### src/rtl/decode_queue_pkg.sv
// Shared decode types: ALU/immediate/memory/CSR selector enums, the ControlSignals
// bundle handed to execute, and the all-inactive default bundle.
package decode_queue_pkg;

  typedef enum logic [2:0] {A2_X, A2_ZERO, A2_SIZE, A2_RS2, A2_IMM} sel_alu2_e;
  typedef enum logic [1:0] {A1_X, A1_ZERO, A1_RS1, A1_PC} sel_alu1_e;
  typedef enum logic [2:0] {IMM_X, IMM_S, IMM_SB, IMM_U, IMM_UJ, IMM_I, IMM_Z} sel_imm_e;

  typedef enum logic [4:0] {
    FN_ADD, FN_SL, FN_SEQ, FN_SNE, FN_XOR, FN_SR, FN_OR, FN_AND,
    FN_SUB, FN_SRA, FN_SLT, FN_SGE, FN_SLTU, FN_SGEU,
    FN_MUL, FN_MULH, FN_MULHSU, FN_MULHU, FN_DIV, FN_DIVU, FN_REM, FN_REMU
  } alu_fn_e;

  typedef enum logic [1:0] {M_X, M_XRD, M_XWR} mem_cmd_e;
  typedef enum logic [2:0] {MT_X, MT_B, MT_H, MT_W, MT_BU, MT_HU} mem_type_e;
  typedef enum logic [2:0] {CSR_N, CSR_W, CSR_S, CSR_C, CSR_I} csr_e;

  typedef struct packed {
    logic      legal;
    logic      branch;
    logic      jal;
    logic      jalr;
    logic      rxs2;
    logic      rxs1;
    sel_alu2_e sel_alu2;
    sel_alu1_e sel_alu1;
    sel_imm_e  sel_imm;
    alu_fn_e   alu_fun;
    logic      mem;
    mem_cmd_e  mem_cmd;
    mem_type_e mem_type;
    logic      wxd;
    csr_e      csr;
    logic      fence_i;
    logic      fence;
    logic      div;
  } ControlSignals;

  // Every selector's first enumerator is its "don't care", so all-zero is inactive and illegal.
  localparam ControlSignals cs_default = '0;

endpackage

### src/rtl/decode_queue_decode_table.sv
// Combinational RV32I (+ optional M, optional Zicsr) decode of one instruction word
// into a ControlSignals bundle; unmatched or disabled encodings return cs_default.
`ifndef DECODE_QUEUE_INSTRUCTIONS
`define DECODE_QUEUE_INSTRUCTIONS
`define RV_LUI     32'b???????_?????_?????_???_?????_0110111
`define RV_AUIPC   32'b???????_?????_?????_???_?????_0010111
`define RV_JAL     32'b???????_?????_?????_???_?????_1101111
`define RV_JALR    32'b???????_?????_?????_000_?????_1100111
`define RV_BEQ     32'b???????_?????_?????_000_?????_1100011
`define RV_BNE     32'b???????_?????_?????_001_?????_1100011
`define RV_BLT     32'b???????_?????_?????_100_?????_1100011
`define RV_BGE     32'b???????_?????_?????_101_?????_1100011
`define RV_BLTU    32'b???????_?????_?????_110_?????_1100011
`define RV_BGEU    32'b???????_?????_?????_111_?????_1100011
`define RV_LB      32'b???????_?????_?????_000_?????_0000011
`define RV_LH      32'b???????_?????_?????_001_?????_0000011
`define RV_LW      32'b???????_?????_?????_010_?????_0000011
`define RV_LBU     32'b???????_?????_?????_100_?????_0000011
`define RV_LHU     32'b???????_?????_?????_101_?????_0000011
`define RV_SB      32'b???????_?????_?????_000_?????_0100011
`define RV_SH      32'b???????_?????_?????_001_?????_0100011
`define RV_SW      32'b???????_?????_?????_010_?????_0100011
`define RV_ADDI    32'b???????_?????_?????_000_?????_0010011
`define RV_SLTI    32'b???????_?????_?????_010_?????_0010011
`define RV_SLTIU   32'b???????_?????_?????_011_?????_0010011
`define RV_XORI    32'b???????_?????_?????_100_?????_0010011
`define RV_ORI     32'b???????_?????_?????_110_?????_0010011
`define RV_ANDI    32'b???????_?????_?????_111_?????_0010011
`define RV_SLLI    32'b0000000_?????_?????_001_?????_0010011
`define RV_SRLI    32'b0000000_?????_?????_101_?????_0010011
`define RV_SRAI    32'b0100000_?????_?????_101_?????_0010011
`define RV_ADD     32'b0000000_?????_?????_000_?????_0110011
`define RV_SUB     32'b0100000_?????_?????_000_?????_0110011
`define RV_SLL     32'b0000000_?????_?????_001_?????_0110011
`define RV_SLT     32'b0000000_?????_?????_010_?????_0110011
`define RV_SLTU    32'b0000000_?????_?????_011_?????_0110011
`define RV_XOR     32'b0000000_?????_?????_100_?????_0110011
`define RV_SRL     32'b0000000_?????_?????_101_?????_0110011
`define RV_SRA     32'b0100000_?????_?????_101_?????_0110011
`define RV_OR      32'b0000000_?????_?????_110_?????_0110011
`define RV_AND     32'b0000000_?????_?????_111_?????_0110011
`define RV_FENCE   32'b???????_?????_?????_000_?????_0001111
`define RV_FENCE_I 32'b???????_?????_?????_001_?????_0001111
`define RV_ECALL   32'b0000000_00000_00000_000_00000_1110011
`define RV_EBREAK  32'b0000000_00001_00000_000_00000_1110011
`define RV_CSRRW   32'b???????_?????_?????_001_?????_1110011
`define RV_CSRRS   32'b???????_?????_?????_010_?????_1110011
`define RV_CSRRC   32'b???????_?????_?????_011_?????_1110011
`define RV_CSRRWI  32'b???????_?????_?????_101_?????_1110011
`define RV_CSRRSI  32'b???????_?????_?????_110_?????_1110011
`define RV_CSRRCI  32'b???????_?????_?????_111_?????_1110011
`define RV_MUL     32'b0000001_?????_?????_000_?????_0110011
`define RV_MULH    32'b0000001_?????_?????_001_?????_0110011
`define RV_MULHSU  32'b0000001_?????_?????_010_?????_0110011
`define RV_MULHU   32'b0000001_?????_?????_011_?????_0110011
`define RV_DIV     32'b0000001_?????_?????_100_?????_0110011
`define RV_DIVU    32'b0000001_?????_?????_101_?????_0110011
`define RV_REM     32'b0000001_?????_?????_110_?????_0110011
`define RV_REMU    32'b0000001_?????_?????_111_?????_0110011
`endif

module rv_decode_table
  import decode_queue_pkg::*;
#(
  parameter bit USE_M   = 1'b0,
  parameter bit USE_CSR = 1'b1
) (
  input  logic [31:0]   instruction,
  output ControlSignals cs
);

  function automatic ControlSignals rr_op(input alu_fn_e fn, input logic is_md);
    ControlSignals c;
    c = cs_default;
    c.legal = 1'b1; c.rxs2 = 1'b1; c.rxs1 = 1'b1;
    c.sel_alu2 = A2_RS2; c.sel_alu1 = A1_RS1; c.alu_fun = fn;
    c.wxd = 1'b1; c.div = is_md;
    return c;
  endfunction

  function automatic ControlSignals ri_op(input alu_fn_e fn);
    ControlSignals c;
    c = cs_default;
    c.legal = 1'b1; c.rxs1 = 1'b1;
    c.sel_alu2 = A2_IMM; c.sel_alu1 = A1_RS1; c.sel_imm = IMM_I; c.alu_fun = fn;
    c.wxd = 1'b1;
    return c;
  endfunction

  function automatic ControlSignals br_op(input alu_fn_e fn);
    ControlSignals c;
    c = cs_default;
    c.legal = 1'b1; c.branch = 1'b1; c.rxs2 = 1'b1; c.rxs1 = 1'b1;
    c.sel_alu2 = A2_RS2; c.sel_alu1 = A1_RS1; c.sel_imm = IMM_SB; c.alu_fun = fn;
    return c;
  endfunction

  function automatic ControlSignals mem_op(input logic is_store, input mem_type_e mt);
    ControlSignals c;
    c = cs_default;
    c.legal = 1'b1; c.rxs1 = 1'b1; c.rxs2 = is_store;
    c.sel_alu2 = A2_IMM; c.sel_alu1 = A1_RS1; c.alu_fun = FN_ADD;
    c.mem = 1'b1; c.mem_type = mt;
    if (is_store) begin
      c.sel_imm = IMM_S; c.mem_cmd = M_XWR;
    end else begin
      c.sel_imm = IMM_I; c.mem_cmd = M_XRD; c.wxd = 1'b1;
    end
    return c;
  endfunction

  // Immediate CSR forms take the zero-extended rs1 field as the operand, not rs1 itself.
  function automatic ControlSignals csr_op(input csr_e op, input logic use_imm);
    ControlSignals c;
    c = cs_default;
    c.legal = 1'b1; c.alu_fun = FN_ADD; c.wxd = 1'b1; c.csr = op;
    if (use_imm) begin
      c.sel_alu2 = A2_IMM; c.sel_alu1 = A1_ZERO; c.sel_imm = IMM_Z;
    end else begin
      c.rxs1 = 1'b1; c.sel_alu2 = A2_ZERO; c.sel_alu1 = A1_RS1; c.sel_imm = IMM_I;
    end
    return c;
  endfunction

  always_comb begin
    cs = cs_default;
    case (instruction) inside
      `RV_LUI:     begin cs = ri_op(FN_ADD); cs.rxs1 = 1'b0; cs.sel_alu1 = A1_ZERO; cs.sel_imm = IMM_U; end
      `RV_AUIPC:   begin cs = ri_op(FN_ADD); cs.rxs1 = 1'b0; cs.sel_alu1 = A1_PC;   cs.sel_imm = IMM_U; end
      `RV_JAL:     begin
        cs = ri_op(FN_ADD); cs.jal = 1'b1; cs.rxs1 = 1'b0;
        cs.sel_alu2 = A2_SIZE; cs.sel_alu1 = A1_PC; cs.sel_imm = IMM_UJ;
      end
      `RV_JALR:    begin cs = ri_op(FN_ADD); cs.jalr = 1'b1; end
      `RV_BEQ:     cs = br_op(FN_SEQ);
      `RV_BNE:     cs = br_op(FN_SNE);
      `RV_BLT:     cs = br_op(FN_SLT);
      `RV_BGE:     cs = br_op(FN_SGE);
      `RV_BLTU:    cs = br_op(FN_SLTU);
      `RV_BGEU:    cs = br_op(FN_SGEU);
      `RV_LB:      cs = mem_op(1'b0, MT_B);
      `RV_LH:      cs = mem_op(1'b0, MT_H);
      `RV_LW:      cs = mem_op(1'b0, MT_W);
      `RV_LBU:     cs = mem_op(1'b0, MT_BU);
      `RV_LHU:     cs = mem_op(1'b0, MT_HU);
      `RV_SB:      cs = mem_op(1'b1, MT_B);
      `RV_SH:      cs = mem_op(1'b1, MT_H);
      `RV_SW:      cs = mem_op(1'b1, MT_W);
      `RV_ADDI:    cs = ri_op(FN_ADD);
      `RV_SLTI:    cs = ri_op(FN_SLT);
      `RV_SLTIU:   cs = ri_op(FN_SLTU);
      `RV_XORI:    cs = ri_op(FN_XOR);
      `RV_ORI:     cs = ri_op(FN_OR);
      `RV_ANDI:    cs = ri_op(FN_AND);
      `RV_SLLI:    cs = ri_op(FN_SL);
      `RV_SRLI:    cs = ri_op(FN_SR);
      `RV_SRAI:    cs = ri_op(FN_SRA);
      `RV_ADD:     cs = rr_op(FN_ADD,  1'b0);
      `RV_SUB:     cs = rr_op(FN_SUB,  1'b0);
      `RV_SLL:     cs = rr_op(FN_SL,   1'b0);
      `RV_SLT:     cs = rr_op(FN_SLT,  1'b0);
      `RV_SLTU:    cs = rr_op(FN_SLTU, 1'b0);
      `RV_XOR:     cs = rr_op(FN_XOR,  1'b0);
      `RV_SRL:     cs = rr_op(FN_SR,   1'b0);
      `RV_SRA:     cs = rr_op(FN_SRA,  1'b0);
      `RV_OR:      cs = rr_op(FN_OR,   1'b0);
      `RV_AND:     cs = rr_op(FN_AND,  1'b0);
      `RV_FENCE:   begin cs.legal = 1'b1; cs.fence   = 1'b1; end
      `RV_FENCE_I: begin cs.legal = 1'b1; cs.fence_i = 1'b1; end
      `RV_ECALL:   begin cs.legal = 1'b1; cs.csr = CSR_I; end
      `RV_EBREAK:  begin cs.legal = 1'b1; cs.csr = CSR_I; end
      `RV_CSRRW:   if (USE_CSR) cs = csr_op(CSR_W, 1'b0);
      `RV_CSRRS:   if (USE_CSR) cs = csr_op(CSR_S, 1'b0);
      `RV_CSRRC:   if (USE_CSR) cs = csr_op(CSR_C, 1'b0);
      `RV_CSRRWI:  if (USE_CSR) cs = csr_op(CSR_W, 1'b1);
      `RV_CSRRSI:  if (USE_CSR) cs = csr_op(CSR_S, 1'b1);
      `RV_CSRRCI:  if (USE_CSR) cs = csr_op(CSR_C, 1'b1);
      `RV_MUL:     if (USE_M) cs = rr_op(FN_MUL,    1'b1);
      `RV_MULH:    if (USE_M) cs = rr_op(FN_MULH,   1'b1);
      `RV_MULHSU:  if (USE_M) cs = rr_op(FN_MULHSU, 1'b1);
      `RV_MULHU:   if (USE_M) cs = rr_op(FN_MULHU,  1'b1);
      `RV_DIV:     if (USE_M) cs = rr_op(FN_DIV,    1'b1);
      `RV_DIVU:    if (USE_M) cs = rr_op(FN_DIVU,   1'b1);
      `RV_REM:     if (USE_M) cs = rr_op(FN_REM,    1'b1);
      `RV_REMU:    if (USE_M) cs = rr_op(FN_REMU,   1'b1);
      default:     cs = cs_default;
    endcase
  end

endmodule

### src/rtl/decode_queue.sv
// Fetch-to-execute decode stage: DEPTH-entry instruction queue feeding a registered
// output stage that carries the decoded ControlSignals of the queue head.
module decode_queue
  import decode_queue_pkg::*;
#(
  parameter int unsigned DEPTH   = 4,
  parameter int unsigned XLEN    = 32,
  parameter bit          USE_M   = 1'b0,
  parameter bit          USE_CSR = 1'b1
) (
  input  logic                     clk,
  input  logic                     rst_n,
  input  logic                     if_valid,
  output logic                     if_ready,
  input  logic [31:0]              if_instruction,
  input  logic [XLEN-1:0]          if_pc,
  input  logic                     flush,
  output logic                     id_valid,
  input  logic                     id_ready,
  output logic [31:0]              id_instruction,
  output logic [XLEN-1:0]          id_pc,
  output ControlSignals            id_cs,
  output logic                     id_illegal,
  output logic [$clog2(DEPTH):0]   occupancy
);

  localparam int PTR_W = $clog2(DEPTH);
  localparam int OCC_W = PTR_W + 1;

  logic [31:0]     ins_mem [DEPTH];
  logic [XLEN-1:0] pc_mem  [DEPTH];

  logic [PTR_W-1:0] rd_ptr_q, rd_ptr_d, wr_ptr_q, wr_ptr_d;
  logic [OCC_W-1:0] occ_q, occ_d;
  logic             id_valid_q, id_valid_d, id_ill_q, id_ill_d;
  logic [31:0]      id_ins_q, id_ins_d;
  logic [XLEN-1:0]  id_pc_q, id_pc_d;
  ControlSignals    id_cs_q, id_cs_d, head_cs;
  logic             enq, deq, load;

  rv_decode_table #(
    .USE_M   (USE_M),
    .USE_CSR (USE_CSR)
  ) u_decode (
    .instruction (ins_mem[rd_ptr_q]),
    .cs          (head_cs)
  );

  // Readiness comes only from registered occupancy, so execute back-pressure never reaches fetch combinationally.
  assign if_ready = (occ_q != OCC_W'(DEPTH));
  assign load     = !id_valid_q || id_ready;
  assign enq      = if_valid && if_ready && !flush;
  assign deq      = load && (occ_q != '0) && !flush;

  always_comb begin
    rd_ptr_d   = rd_ptr_q;
    wr_ptr_d   = wr_ptr_q;
    occ_d      = occ_q;
    id_valid_d = id_valid_q;
    id_ins_d   = id_ins_q;
    id_pc_d    = id_pc_q;
    id_cs_d    = id_cs_q;
    id_ill_d   = id_ill_q;
    if (flush) begin
      rd_ptr_d   = '0;
      wr_ptr_d   = '0;
      occ_d      = '0;
      id_valid_d = 1'b0;
    end else begin
      if (enq) wr_ptr_d = wr_ptr_q + PTR_W'(1);
      if (deq) rd_ptr_d = rd_ptr_q + PTR_W'(1);
      occ_d = occ_q + OCC_W'(enq) - OCC_W'(deq);
      if (load) begin
        id_valid_d = deq;
        if (deq) begin
          id_ins_d = ins_mem[rd_ptr_q];
          id_pc_d  = pc_mem[rd_ptr_q];
          id_cs_d  = head_cs;
          id_ill_d = !head_cs.legal;
        end
      end
    end
  end

  always_ff @(posedge clk) begin
    if (enq) begin
      ins_mem[wr_ptr_q] <= if_instruction;
      pc_mem[wr_ptr_q]  <= if_pc;
    end
  end

  always_ff @(posedge clk or negedge rst_n) begin
    if (!rst_n) begin
      rd_ptr_q   <= '0;
      wr_ptr_q   <= '0;
      occ_q      <= '0;
      id_valid_q <= 1'b0;
      id_ins_q   <= '0;
      id_pc_q    <= '0;
      id_cs_q    <= cs_default;
      id_ill_q   <= 1'b0;
    end else begin
      rd_ptr_q   <= rd_ptr_d;
      wr_ptr_q   <= wr_ptr_d;
      occ_q      <= occ_d;
      id_valid_q <= id_valid_d;
      id_ins_q   <= id_ins_d;
      id_pc_q    <= id_pc_d;
      id_cs_q    <= id_cs_d;
      id_ill_q   <= id_ill_d;
    end
  end

  assign id_valid       = id_valid_q;
  assign id_instruction = id_ins_q;
  assign id_pc          = id_pc_q;
  assign id_cs          = id_cs_q;
  assign id_illegal     = id_ill_q;
  assign occupancy      = occ_q;

endmodule
### config.mk
export PLATFORM = ihp-sg13g2
export DESIGN_NAME = decode_queue
export DESIGN_NICKNAME = d
export VERILOG_FILES = /design/src/rtl/decode_queue_pkg.sv /design/src/rtl/decode_queue_decode_table.sv /design/src/rtl/decode_queue.sv
export SDC_FILE = /design/constraint.sdc
export NUM_CORES = 1
export LEC_CHECK = 0
export BUFFER_PORTS_ARGS = -buffer_cell sg13g2_buf_2
export CAP_MARGIN = 40
export CORE_ASPECT_RATIO = 1.1
export CORE_MARGIN = 22
export CORE_UTILIZATION = 30
export CTS_CLUSTER_DIAMETER = 150
export DETAILED_ROUTE_END_ITERATION = 8
export GPL_TIMING_DRIVEN = 0
export PLACE_DENSITY_LB_ADDON = 0.25
export REMOVE_ABC_BUFFERS = 1
export SLEW_MARGIN = 25
export SYNTH_ARGS = -nofsm -noshare
export SYNTH_HDL_FRONTEND = slang
export SYNTH_HIERARCHICAL = 1
export SYNTH_SLANG_ARGS = --single-unit
### constraint.sdc
create_clock -name clk -period 2.1 [get_ports clk]
set_clock_uncertainty 0.1 [all_clocks]
set_input_delay 0.21 -clock clk [delete_from_list [all_inputs] [get_ports clk]]
set_output_delay 0.21 -clock clk [all_outputs]
set_load 0.05 [all_outputs]
==> flow_summary_export.csv, run 1 <==
group,metric,value,unit
route,wl_per_cell,37.2,microns
die,num_tap_cells,0,
critical_path,path_cells,"buf_8 -> buf_16 -> buf_16 -> buf_16 -> buf_1 -> mux4_1 -> nor2_1 -> and2_2 -> nand4_1 -> buf_4 -> and2_2 -> nand4_1 -> buf_2 -> mux2_1",
sta,hold_viol,0,
global_route,gr-total-overflow,0,
sta,setup_tns,0,ns
synth,synth_seq_cells,361,
finish,diodes,0,
synth,synthSimpleGateAreaFrac,0.0431,
critical_path,r2r-end,"id_cs[31]$_DFFE_PN0P_",
critical_path,cpPeakStageDelay,0.31,ns
run,cap_violations,0,
sta,rsz0062_at_grt,"true",
route,ant_nets,0,
route,metal2_length,28.8,mm
synth,yosysTopAreaCell,"dfrbpq_1",
synth,synth_comb_area_leader,"multiplexers",
die,start_util,0.302,
sta,setup_viol,0,
finish,utilization,0.376,
synth,ys_types,38,
route,drcViolationCount,0,
synth,synth_area,29900,sq um
critical_path,path_max_fanout,7,
finish,finalNetCount,1740,
route,wl_metal4,511,microns
critical_path,startpoint_type,"register",
finish,drive_gt1_frac,0.191,
route,finalWirelength,62.2,mm
synth,synthCells,1033,
synth,yosysWarnings,4,
critical_path,r2r_slack,0.07,ns
cts,path_clk_slew,0.03,ns
cts,cts.root.buffer_cell,"buf_16",
synth,seq_area_frac_synth,0.591,
finish,area_delta_synth_final,24.3,%
global_route,grt_start_max_net_pins,9,
synth,synth_xor_area_frac,0.00340,
cts,cts_tree,"built",
route,wl_metal3,32.9,mm
synth,yosysMostFrequentCell,"dfrbpq_1",
placement,place_congestion,0.503,
die,row_count,87,
synth,syn_area_per_cell,29.0,sq um
critical_path,cpMaxStageDelayCell,"mux4_1",
sta,maxSlewViolCount,0,
synth,synth_top_cell_area_share,0.591,
sta,slew_headroom,0.830,
min_path,hp-class,"primary input to register",
critical_path,rr_worst_depth,14,
sta,worstMarginPinSlew,0.426,ns
sta,drv_fanout,0,
power_and_ir_drop,powerDensity,670,nW/um^2
route,dr.pass1.iters,4,
cts,cts_max_path_buffers,3,
sta,fmax,492,MHz
cts,cts_htree_levels,3,
die,fp.coreArea,99000,sq um
die,die_h,375,microns
status,outcome,"complete, no violations",
placement,io_buffers,170,
global_route,antenna_found_initial,0,
global_route,grt_pass1_wl,89.6,mm
critical_path,crit_type,"register to register",
route,drtIter0Drc,344,
power_and_ir_drop,irDropWorstVdd,5.15,mV
critical_path,cp.required,2.16,ns
synth,synth_commonest_cells,"361 x dfrbpq_1, 350 x mux2_1, 64 x mux4_1",
sta,finalCritPeriodShare,0.969,
die,pin_count,171,
critical_path,worstReg2RegStart,"rd_ptr_q[0]$_DFFE_PN0P_",
cts,clk_latency,0.29,ns
critical_path,crit_top_cell,"buf_16",
die,die_w,345,microns
critical_path,crit_path_end,"id_cs[31]$_DFFE_PN0P_",
sta,min_period,2.03,ns
route,viasPerCell,5.91,
placement,hpwl,46.5,mm
power_and_ir_drop,p_leak,4150,nW
critical_path,crit_arrival,2.10,ns
global_route,globalRouteTotalUtil,0.0621,
global_route,grt_pass1_vias,11100,
synth,synthMuxAreaShare,0.297,
route,vias,9882,
synth,synth_compound_area_frac,0.00989,
cts,cts_made_buffers,55,
synth,synth_flop_cell,"dfrbpq_1",
die,die-area,129000,sq um
critical_path,startpoint,"rd_ptr_q[0]$_DFFE_PN0P_",
critical_path,end_kind,"register",
synth,synth.area.top_cells,"dfrbpq_1 59%, mux2_1 21%, mux4_1 8.2%",
cts,cts_sinks,361,
[cell usage in the layout (no fill, tap or decap), types with 11 or more instances in the layout]
| cell | synthesis | final |
|---|---|---|
| buf_1 | 10 | 116 |
| buf_16 | 15 | 65 |
| buf_2 | 15 | 197 |
| dfrbpq_1 | 361 | 359 |
| dlygate4sd3_1 | 0 | 58 |
| inv_1 | 12 | 12 |
| mux2_1 | 350 | 350 |
| mux4_1 | 64 | 64 |
| nand2_1 | 16 | 15 |
| nand4_1 | 11 | 11 |
| nor2_1 | 23 | 21 |
| nor3_1 | 16 | 12 |
| o21ai_1 | 11 | 11 |
| tiehi | 1 | 256 |
[routing by layer]
| layer | share of wire | GRT usage | vias to the layer above |
|---|---|---|---|
| Metal5 | 0 | 0 | - |
| Metal2 | 0.46 | 0.130 | 4611 |
| Metal1 | - | - | 5178 |
| Metal3 | 0.53 | 0.119 | 93 |
| Metal4 | 0.0082 | 0 | 0 |
[worst min path at each step]
stage | startpoint | endpoint | slack [ns] | cells after the start
after floorplan | flush | id_valid$_DFFE_PN0P_ | 0.16 | 1
after global placement | id_illegal$_DFFE_PN0P_ | id_illegal$_DFFE_PN0P_ | 0.18 | 2
after detailed placement | id_illegal$_DFFE_PN0P_ | id_illegal$_DFFE_PN0P_ | 0.18 | 2
after CTS | if_instruction[1] | ins_mem[3][1]$_DFFE_PP_ | 0.0006 | 2
after global routing | if_instruction[1] | ins_mem[3][1]$_DFFE_PP_ | 0.006 | 2
final | if_instruction[18] | ins_mem[3][18]$_DFFE_PP_ | 0.05 | 2
[worst max-delay path, delay by kind of cell (launching register included)]
family                 cells  cell delay (ns)
AND/OR/NAND/NOR            5             0.52
flip-flops                 1             0.19
buffers and inverters      7             0.69
multiplexers               2             0.41
[cells by family after synthesis]
group           after synthesis
compound gates               30
other cells                   2
buf+inv                      83
simple gates                131
flops                       361
mux                         419
xor+xnor                      7
[report_power, final]
| group | internal (W) | switching, W | total (W) |
|---|---|---|---|
| clock | 0.00402 | 0.00211 | 0.00613 |
| sequential | 0.0121 | 0.000709 | 0.0128 |
| combinational | 0.00289 | 0.00303 | 0.00592 |
| total | 0.0190 | 0.00585 | 0.0249 |
[through the flow]
step	worst slack, ns	hold WS [ns]	area (sq um)	cells	power (W)
5_1_grt	-0.0633	0.00563	37200	1673	0.0259
4_1_cts	-0.0190	0.000626	36800	1648	0.0250
3_3_place_gp	-7.17	0.178	31700	1388	0.0194
2_1_floorplan	-3.59	0.163	30200	1218	0.0173
6_report	0.0657	0.0499	37200	1673	0.0249
3_5_place_dp	-1.62	0.180	32600	1507	0.0185
[registers in the layout (all words and copies together) (netlist names), 2 cells and up]
name	flops
id_cs	32
id_instruction	32
id_pc	32
ins_mem	128
occupancy	3
pc_mem	128
rd_ptr_q	2
wr_ptr_q	2
[timing repair]
action / in CTS / in global routing
hold buffers: 57 / 1
setup buffers: 28 / 29
resized for setup: 80 / 24
endpoints found under the setup margin: 104 / 89
endpoints found under the hold margin: 159 / 1
pin swaps: 14 / 19
gates cloned: 0 / 0
[final cells by class]
cell class	count	area, sq um
inverters	12	67.1
tie cells	258	1870
clock inverters	1	5.44
clock buffers	58	2630
fillers	5923	61800
flip-flops and latches	361	17700
multi-input cells	587	10700
repair buffers	396	4250
No activity file was read; power rests on OpenSTA's default activity.
==> inputs of run 2 (changes only) <==
Settings changed: CTS_BUF_LIST set to sg13g2_buf_2 sg13g2_buf_4 sg13g2_buf_8.
==> flow_summary_export.csv, run 2 (synthesis gave the netlist of run 1 again) <==
group,metric,value,unit
status,outcome,"complete, no violations",
route,wl_metal4,689,microns
die,pin_count,171,
sta,rsz0062_at_grt,"true",
global_route,grt_pass1_vias,11100,
critical_path,startpoint_type,"register",
critical_path,path_cells,"buf_8 -> buf_16 -> buf_16 -> buf_1 -> mux4_1 -> buf_1 -> and3_2 -> a22oi_1 -> a21oi_1 -> nor3_1 -> nand4_1 -> buf_2 -> mux2_1",
critical_path,cpPeakStageDelay,0.24,ns
route,finalWirelength,62.4,mm
run,cap_violations,0,
finish,area_delta_synth_final,20.7,%
power_and_ir_drop,powerDensity,625,nW/um^2
sta,fin_hold_ws,0.0449,ns
critical_path,path_max_fanout,8,
min_path,hold_depth,3,
critical_path,crit_type,"register to register",
sta,setup_viol,0,
die,start_util,0.302,
cts,cts_htree_levels,3,
route,drcViolationCount,0,
finish,seq_area,17700,sq um
sta,worstMarginPinSlew,0.420,ns
route,viasPerCell,5.88,
die,row_count,87,
die,die-area,129000,sq um
cts,path_clk_slew,0.03,ns
route,metal2_length,28.8,mm
route,ant_nets,0,
sta,finalCritPeriodShare,0.975,
route,wl_per_cell,37.0,microns
placement,place_congestion,0.503,
cts,cts.root.buffer_cell,"buf_8",
power_and_ir_drop,irDropWorstVdd,6.38,mV
global_route,globalRouteTotalUtil,0.0622,
finish,mostFrequentLayoutCell,"dfrbpq_1",
global_route,gr-total-overflow,0,
finish,design_area,36100,sq um
global_route,grt_pass1_wl,90.0,mm
finish,multi_input_area,10700,sq um
route,vias,9923,
cts,clk_latency,0.33,ns
finish,drive_gt1_frac,0.189,
die,die_h,375,microns
sta,hold_viol,0,
route,dr.pass1.iters,4,
critical_path,worstReg2RegStart,"rd_ptr_q[0]$_DFFE_PN0P_",
die,num_tap_cells,0,
sta,drv_fanout,0,
sta,min_period,2.05,ns
sta,setup_tns,0,ns
critical_path,cp.required,2.20,ns
sta,slew_headroom,0.833,
finish,layout_common_cells,"359 x dfrbpq_1, 350 x mux2_1, 256 x tiehi, 196 x buf_2, 121 x buf_1",
route,wl_metal3,32.9,mm
critical_path,cpMaxStageDelayCell,"mux4_1",
power_and_ir_drop,p_leak,4180,nW
min_path,hp-start,"flush",
critical_path,r2r-end,"id_cs[31]$_DFFE_PN0P_",
sta,maxSlewViolCount,0,
min_path,hp-class,"primary input to register",
critical_path,crit_arrival,2.15,ns
finish,reg.largest.list,"ins_mem (128), pc_mem (128)",
placement,hpwl,46.5,mm
placement,io_buffers,170,
min_path,min_to,"occupancy[0]$_DFF_PN0_",
placement,dpl_worst_slack,-1.62,ns
finish,finalNetCount,1754,
critical_path,end_kind,"register",
sta,fmax,488,MHz
placement,postPlaceCellArea,32600,sq um
cts,cts_tree,"built",
critical_path,rr_worst_depth,13,
cts,cts_sinks,361,
cts,cts_max_path_buffers,3,
finish,nFillCells,6009,
die,fp.coreArea,99000,sq um
die,die_w,345,microns
sta,setup_slack,0.0515,ns
route,drtIter0Drc,377,
critical_path,r2r_slack,0.05,ns
cts,cts_made_buffers,55,
finish,diodes,0,
global_route,grt_start_max_net_pins,9,
global_route,antenna_found_initial,0,
[run 2: cell types whose count changed in the layout (fill, tap and decap cells not counted), sizes merged]
cell,change
dlygate4sd3,+7
buf,+6
inv,+1
[run 2: area by class of cell]
class / count / share of cell area
inverter: 12 / 0.00181
clock inverter: 2 / 0.000654
tie: 258 / 0.0519
multi-input combinational: 587 / 0.295
clock buffer: 57 / 0.0373
timing repair buffer: 410 / 0.123
sequential: 361 / 0.490
[run 2: critical path: cells and delay by family (launching register included)]
family / cells / cell delay [ns]
compound gates: 2 / 0.21
flops: 1 / 0.19
mux: 2 / 0.36
simple gates: 3 / 0.45
buf+inv: 6 / 0.61
[run 2: layer usage]
| metal | track usage | part of all wire | vias up |
|---|---|---|---|
| Metal5 | 0 | 0 | - |
| Metal4 | 0 | 0.011 | 0 |
| Metal1 | - | - | 5197 |
| Metal2 | 0.130 | 0.46 | 4617 |
| Metal3 | 0.119 | 0.53 | 109 |
[run 2: worst max-delay path by stage]
stage | startpoint | to | slack [ns] | depth (start not counted)
2_1_floorplan | occupancy[0]$_DFF_PN0_ | id_cs[0]$_DFFE_PN0P_ | -3.59 | 3
3_3_place_gp | id_ready | id_pc[22]$_DFFE_PN0P_ | -7.17 | 4
3_5_place_dp | rd_ptr_q[0]$_DFFE_PN0P_ | id_cs[31]$_DFFE_PN0P_ | -1.62 | 14
4_1_cts | rd_ptr_q[0]$_DFFE_PN0P_ | id_cs[31]$_DFFE_PN0P_ | -0.006 | 12
5_1_grt | rd_ptr_q[0]$_DFFE_PN0P_ | id_cs[31]$_DFFE_PN0P_ | -0.05 | 14
6_report | rd_ptr_q[0]$_DFFE_PN0P_ | id_cs[31]$_DFFE_PN0P_ | 0.05 | 13
[run 2: repair_timing]
item | 4_1_cts | 5_1_grt
gates resized for setup | 83 | 21
gates cloned | 0 | 0
pin swaps | 17 | 17
setup buffers | 30 | 32
hold buffers | 65 | 0
setup endpoints to repair | 104 | 88
hold endpoints to repair | 257 | 0
[run 2: power by group]
group	switching, W	internal, W
Clock	0.00179	0.00201
Sequential	0.000705	0.0121
Combinational	0.00305	0.00292
[run 2: metrics by stage]
step	power, W	util	std cells
after floorplan	0.0173	-	1218
after global placement	0.0194	0.321	1388
after detailed placement	0.0185	0.329	1507
after CTS	0.0226	0.361	1658
after global routing	0.0235	0.365	1687
final	0.0226	0.365	1687
==> inputs of run 3 (changes only) <==
Settings changed: CORE_MARGIN 22 to 20, PLACE_DENSITY_LB_ADDON 0.25 to unset.
==> flow_summary_export.csv, run 3 (synthesis gave the netlist of run 1 again) <==
group,metric,value,unit
status,outcome,"complete, no violations",
die,start_util,0.306,
route,drtIter0Drc,359,
finish,finalNetCount,1715,
die,num_tap_cells,0,
placement,io_buffers,170,
sta,setup_viol,0,
finish,multi_input_area,10600,sq um
sta,min_period,2.00,ns
sta,worstMarginPinSlew,0.481,ns
placement,dpl_worst_slack,-1.02,ns
route,drcViolationCount,0,
critical_path,crit_top_cell,"buf_4",
sta,setup_slack,0.0993,ns
sta,maxSlewViolCount,0,
cts,cts.root.buffer_cell,"buf_8",
sta,hold_viol,0,
global_route,antenna_found_initial,0,
placement,postPlaceCellArea,32600,sq um
sta,setup_tns,0,ns
min_path,hp-class,"primary input to register",
critical_path,cp.required,2.19,ns
route,vias,9744,
sta,finalCritPeriodShare,0.953,
global_route,grt_pass1_vias,10900,
global_route,grtUsagemetal4,0.000401,
finish,seq_area,17700,sq um
critical_path,startpoint_type,"register",
critical_path,crit_type,"register to register",
placement,dp_cells,1501,
die,fp.coreArea,97700,sq um
global_route,gr-max-usage-layer,"Metal2",
die,pin_count,171,
die,die_w,341,microns
die,row_count,86,
die,die_h,371,microns
power_and_ir_drop,powerDensity,628,nW/um^2
sta,drv_fanout,0,
critical_path,cpLargestDelayFamily,"buffers and inverters",
power_and_ir_drop,irDropWorstVdd,11.3,mV
route,viasPerCell,5.91,
cts,cts_htree_levels,3,
finish,reg.largest.list,"ins_mem (128), pc_mem (128)",
cts,cts_max_path_buffers,3,
route,dr.pass1.iters,6,
route,wl_per_cell,36.2,microns
finish,mostFrequentLayoutCell,"dfrbpq_1",
finish,design_area,35600,sq um
cts,cts_tree,"built",
global_route,grt_start_max_net_pins,9,
critical_path,cpPeakStageDelay,0.27,ns
power_and_ir_drop,p_leak,4130,nW
global_route,grt_use_metal2,0.130,
critical_path,path_cells,"buf_8 -> buf_16 -> mux4_1 -> buf_4 -> buf_2 -> inv_1 -> o21ai_1 -> a21oi_1 -> nor3_1 -> nand4_1 -> buf_4 -> mux2_1",
cts,clk_latency,0.32,ns
sta,rsz0062_at_grt,"true",
die,die-area,127000,sq um
finish,fin_cells,1648,
critical_path,end_kind,"register",
finish,layout_common_cells,"359 x dfrbpq_1, 350 x mux2_1, 256 x tiehi, 188 x buf_2, 95 x buf_1",
global_route,gr-total-overflow,0,
global_route,globalRouteTotalUtil,0.0609,
finish,nFillCells,5865,
sta,fmax,500,MHz
sta,slew_headroom,0.808,
route,finalWirelength,59.7,mm
finish,area_delta_synth_final,18.9,%
critical_path,startpoint,"rd_ptr_q[0]$_DFFE_PN0P_",
critical_path,worstReg2RegStart,"rd_ptr_q[0]$_DFFE_PN0P_",
min_path,hp-start,"flush",
finish,diodes,0,
run,cap_violations,0,
cts,cts_sinks,361,
critical_path,path_max_fanout,8,
critical_path,cpMaxStageDelayCell,"mux4_1",
global_route,grt_pass1_wl,87.2,mm
critical_path,crit_buf_inv,6,
placement,hpwl,45.3,mm
placement,place_congestion,0.525,
finish,drive_gt1_frac,0.183,
route,ant_nets,0,
cts,cts_made_buffers,55,
sta,fin_hold_ws,0.0481,ns
critical_path,crit_arrival,2.09,ns
cts,path_clk_slew,0.03,ns
global_route,metal3_usage,0.114,
run 3: where the power goes:
part           internal [W]  total (W)  switching [W]
clock               0.00201    0.00377        0.00175
combinational       0.00277    0.00573        0.00296
sequential           0.0121     0.0128       0.000732
run 3: final cells by class:
type | instances | share of cell area
inverters | 12 | 0.00184
flip-flops and latches | 361 | 0.497
clock buffers | 57 | 0.0378
repair buffers | 371 | 0.111
clock inverters | 2 | 0.000663
tie cells | 258 | 0.0527
multi-input cells | 587 | 0.299
run 3: repair_timing:
item	4_1_cts	5_1_grt
setup buffers	14	12
gates resized for setup	50	24
endpoints found under the setup margin	71	69
hold endpoints to repair	257	0
pin swaps	7	8
hold buffers	65	0
run 3: tightest hold or removal path: stages:
cell	delay [ns]
buf_2	0.06
buf_1	0.11
nor2_1	0.05
run 3: per-layer routing:
layer | up-vias | share of wire | routed length [microns]
Metal4 | 9 | 0.014 | 846
Metal1 | 5128 | - | -
Metal3 | 151 | 0.52 | 30800
Metal5 | - | 0.00028 | 17
Metal2 | 4456 | 0.47 | 28000
run 3: final timing paths:
check	end	slack (ns)	cells past startpoint
max in group asynchronous	id_cs[26]$_DFFE_PN0P_	0.59	6
setup reg to reg	id_cs[31]$_DFFE_PN0P_	0.1	12
min in group asynchronous	id_pc[25]$_DFFE_PN0P_	0.25	2
hold reg to reg	id_illegal$_DFFE_PN0P_	0.19	2
setup / recovery	id_cs[31]$_DFFE_PN0P_	0.1	12
hold / removal	occupancy[0]$_DFF_PN0_	0.05	3
run 3: through the flow:
step           total power, W  utilization
2_1_floorplan          0.0173            -
3_3_place_gp           0.0193        0.325
3_5_place_dp           0.0184        0.333
4_1_cts                0.0224        0.362
5_1_grt                0.0232        0.364
6_report               0.0223        0.364
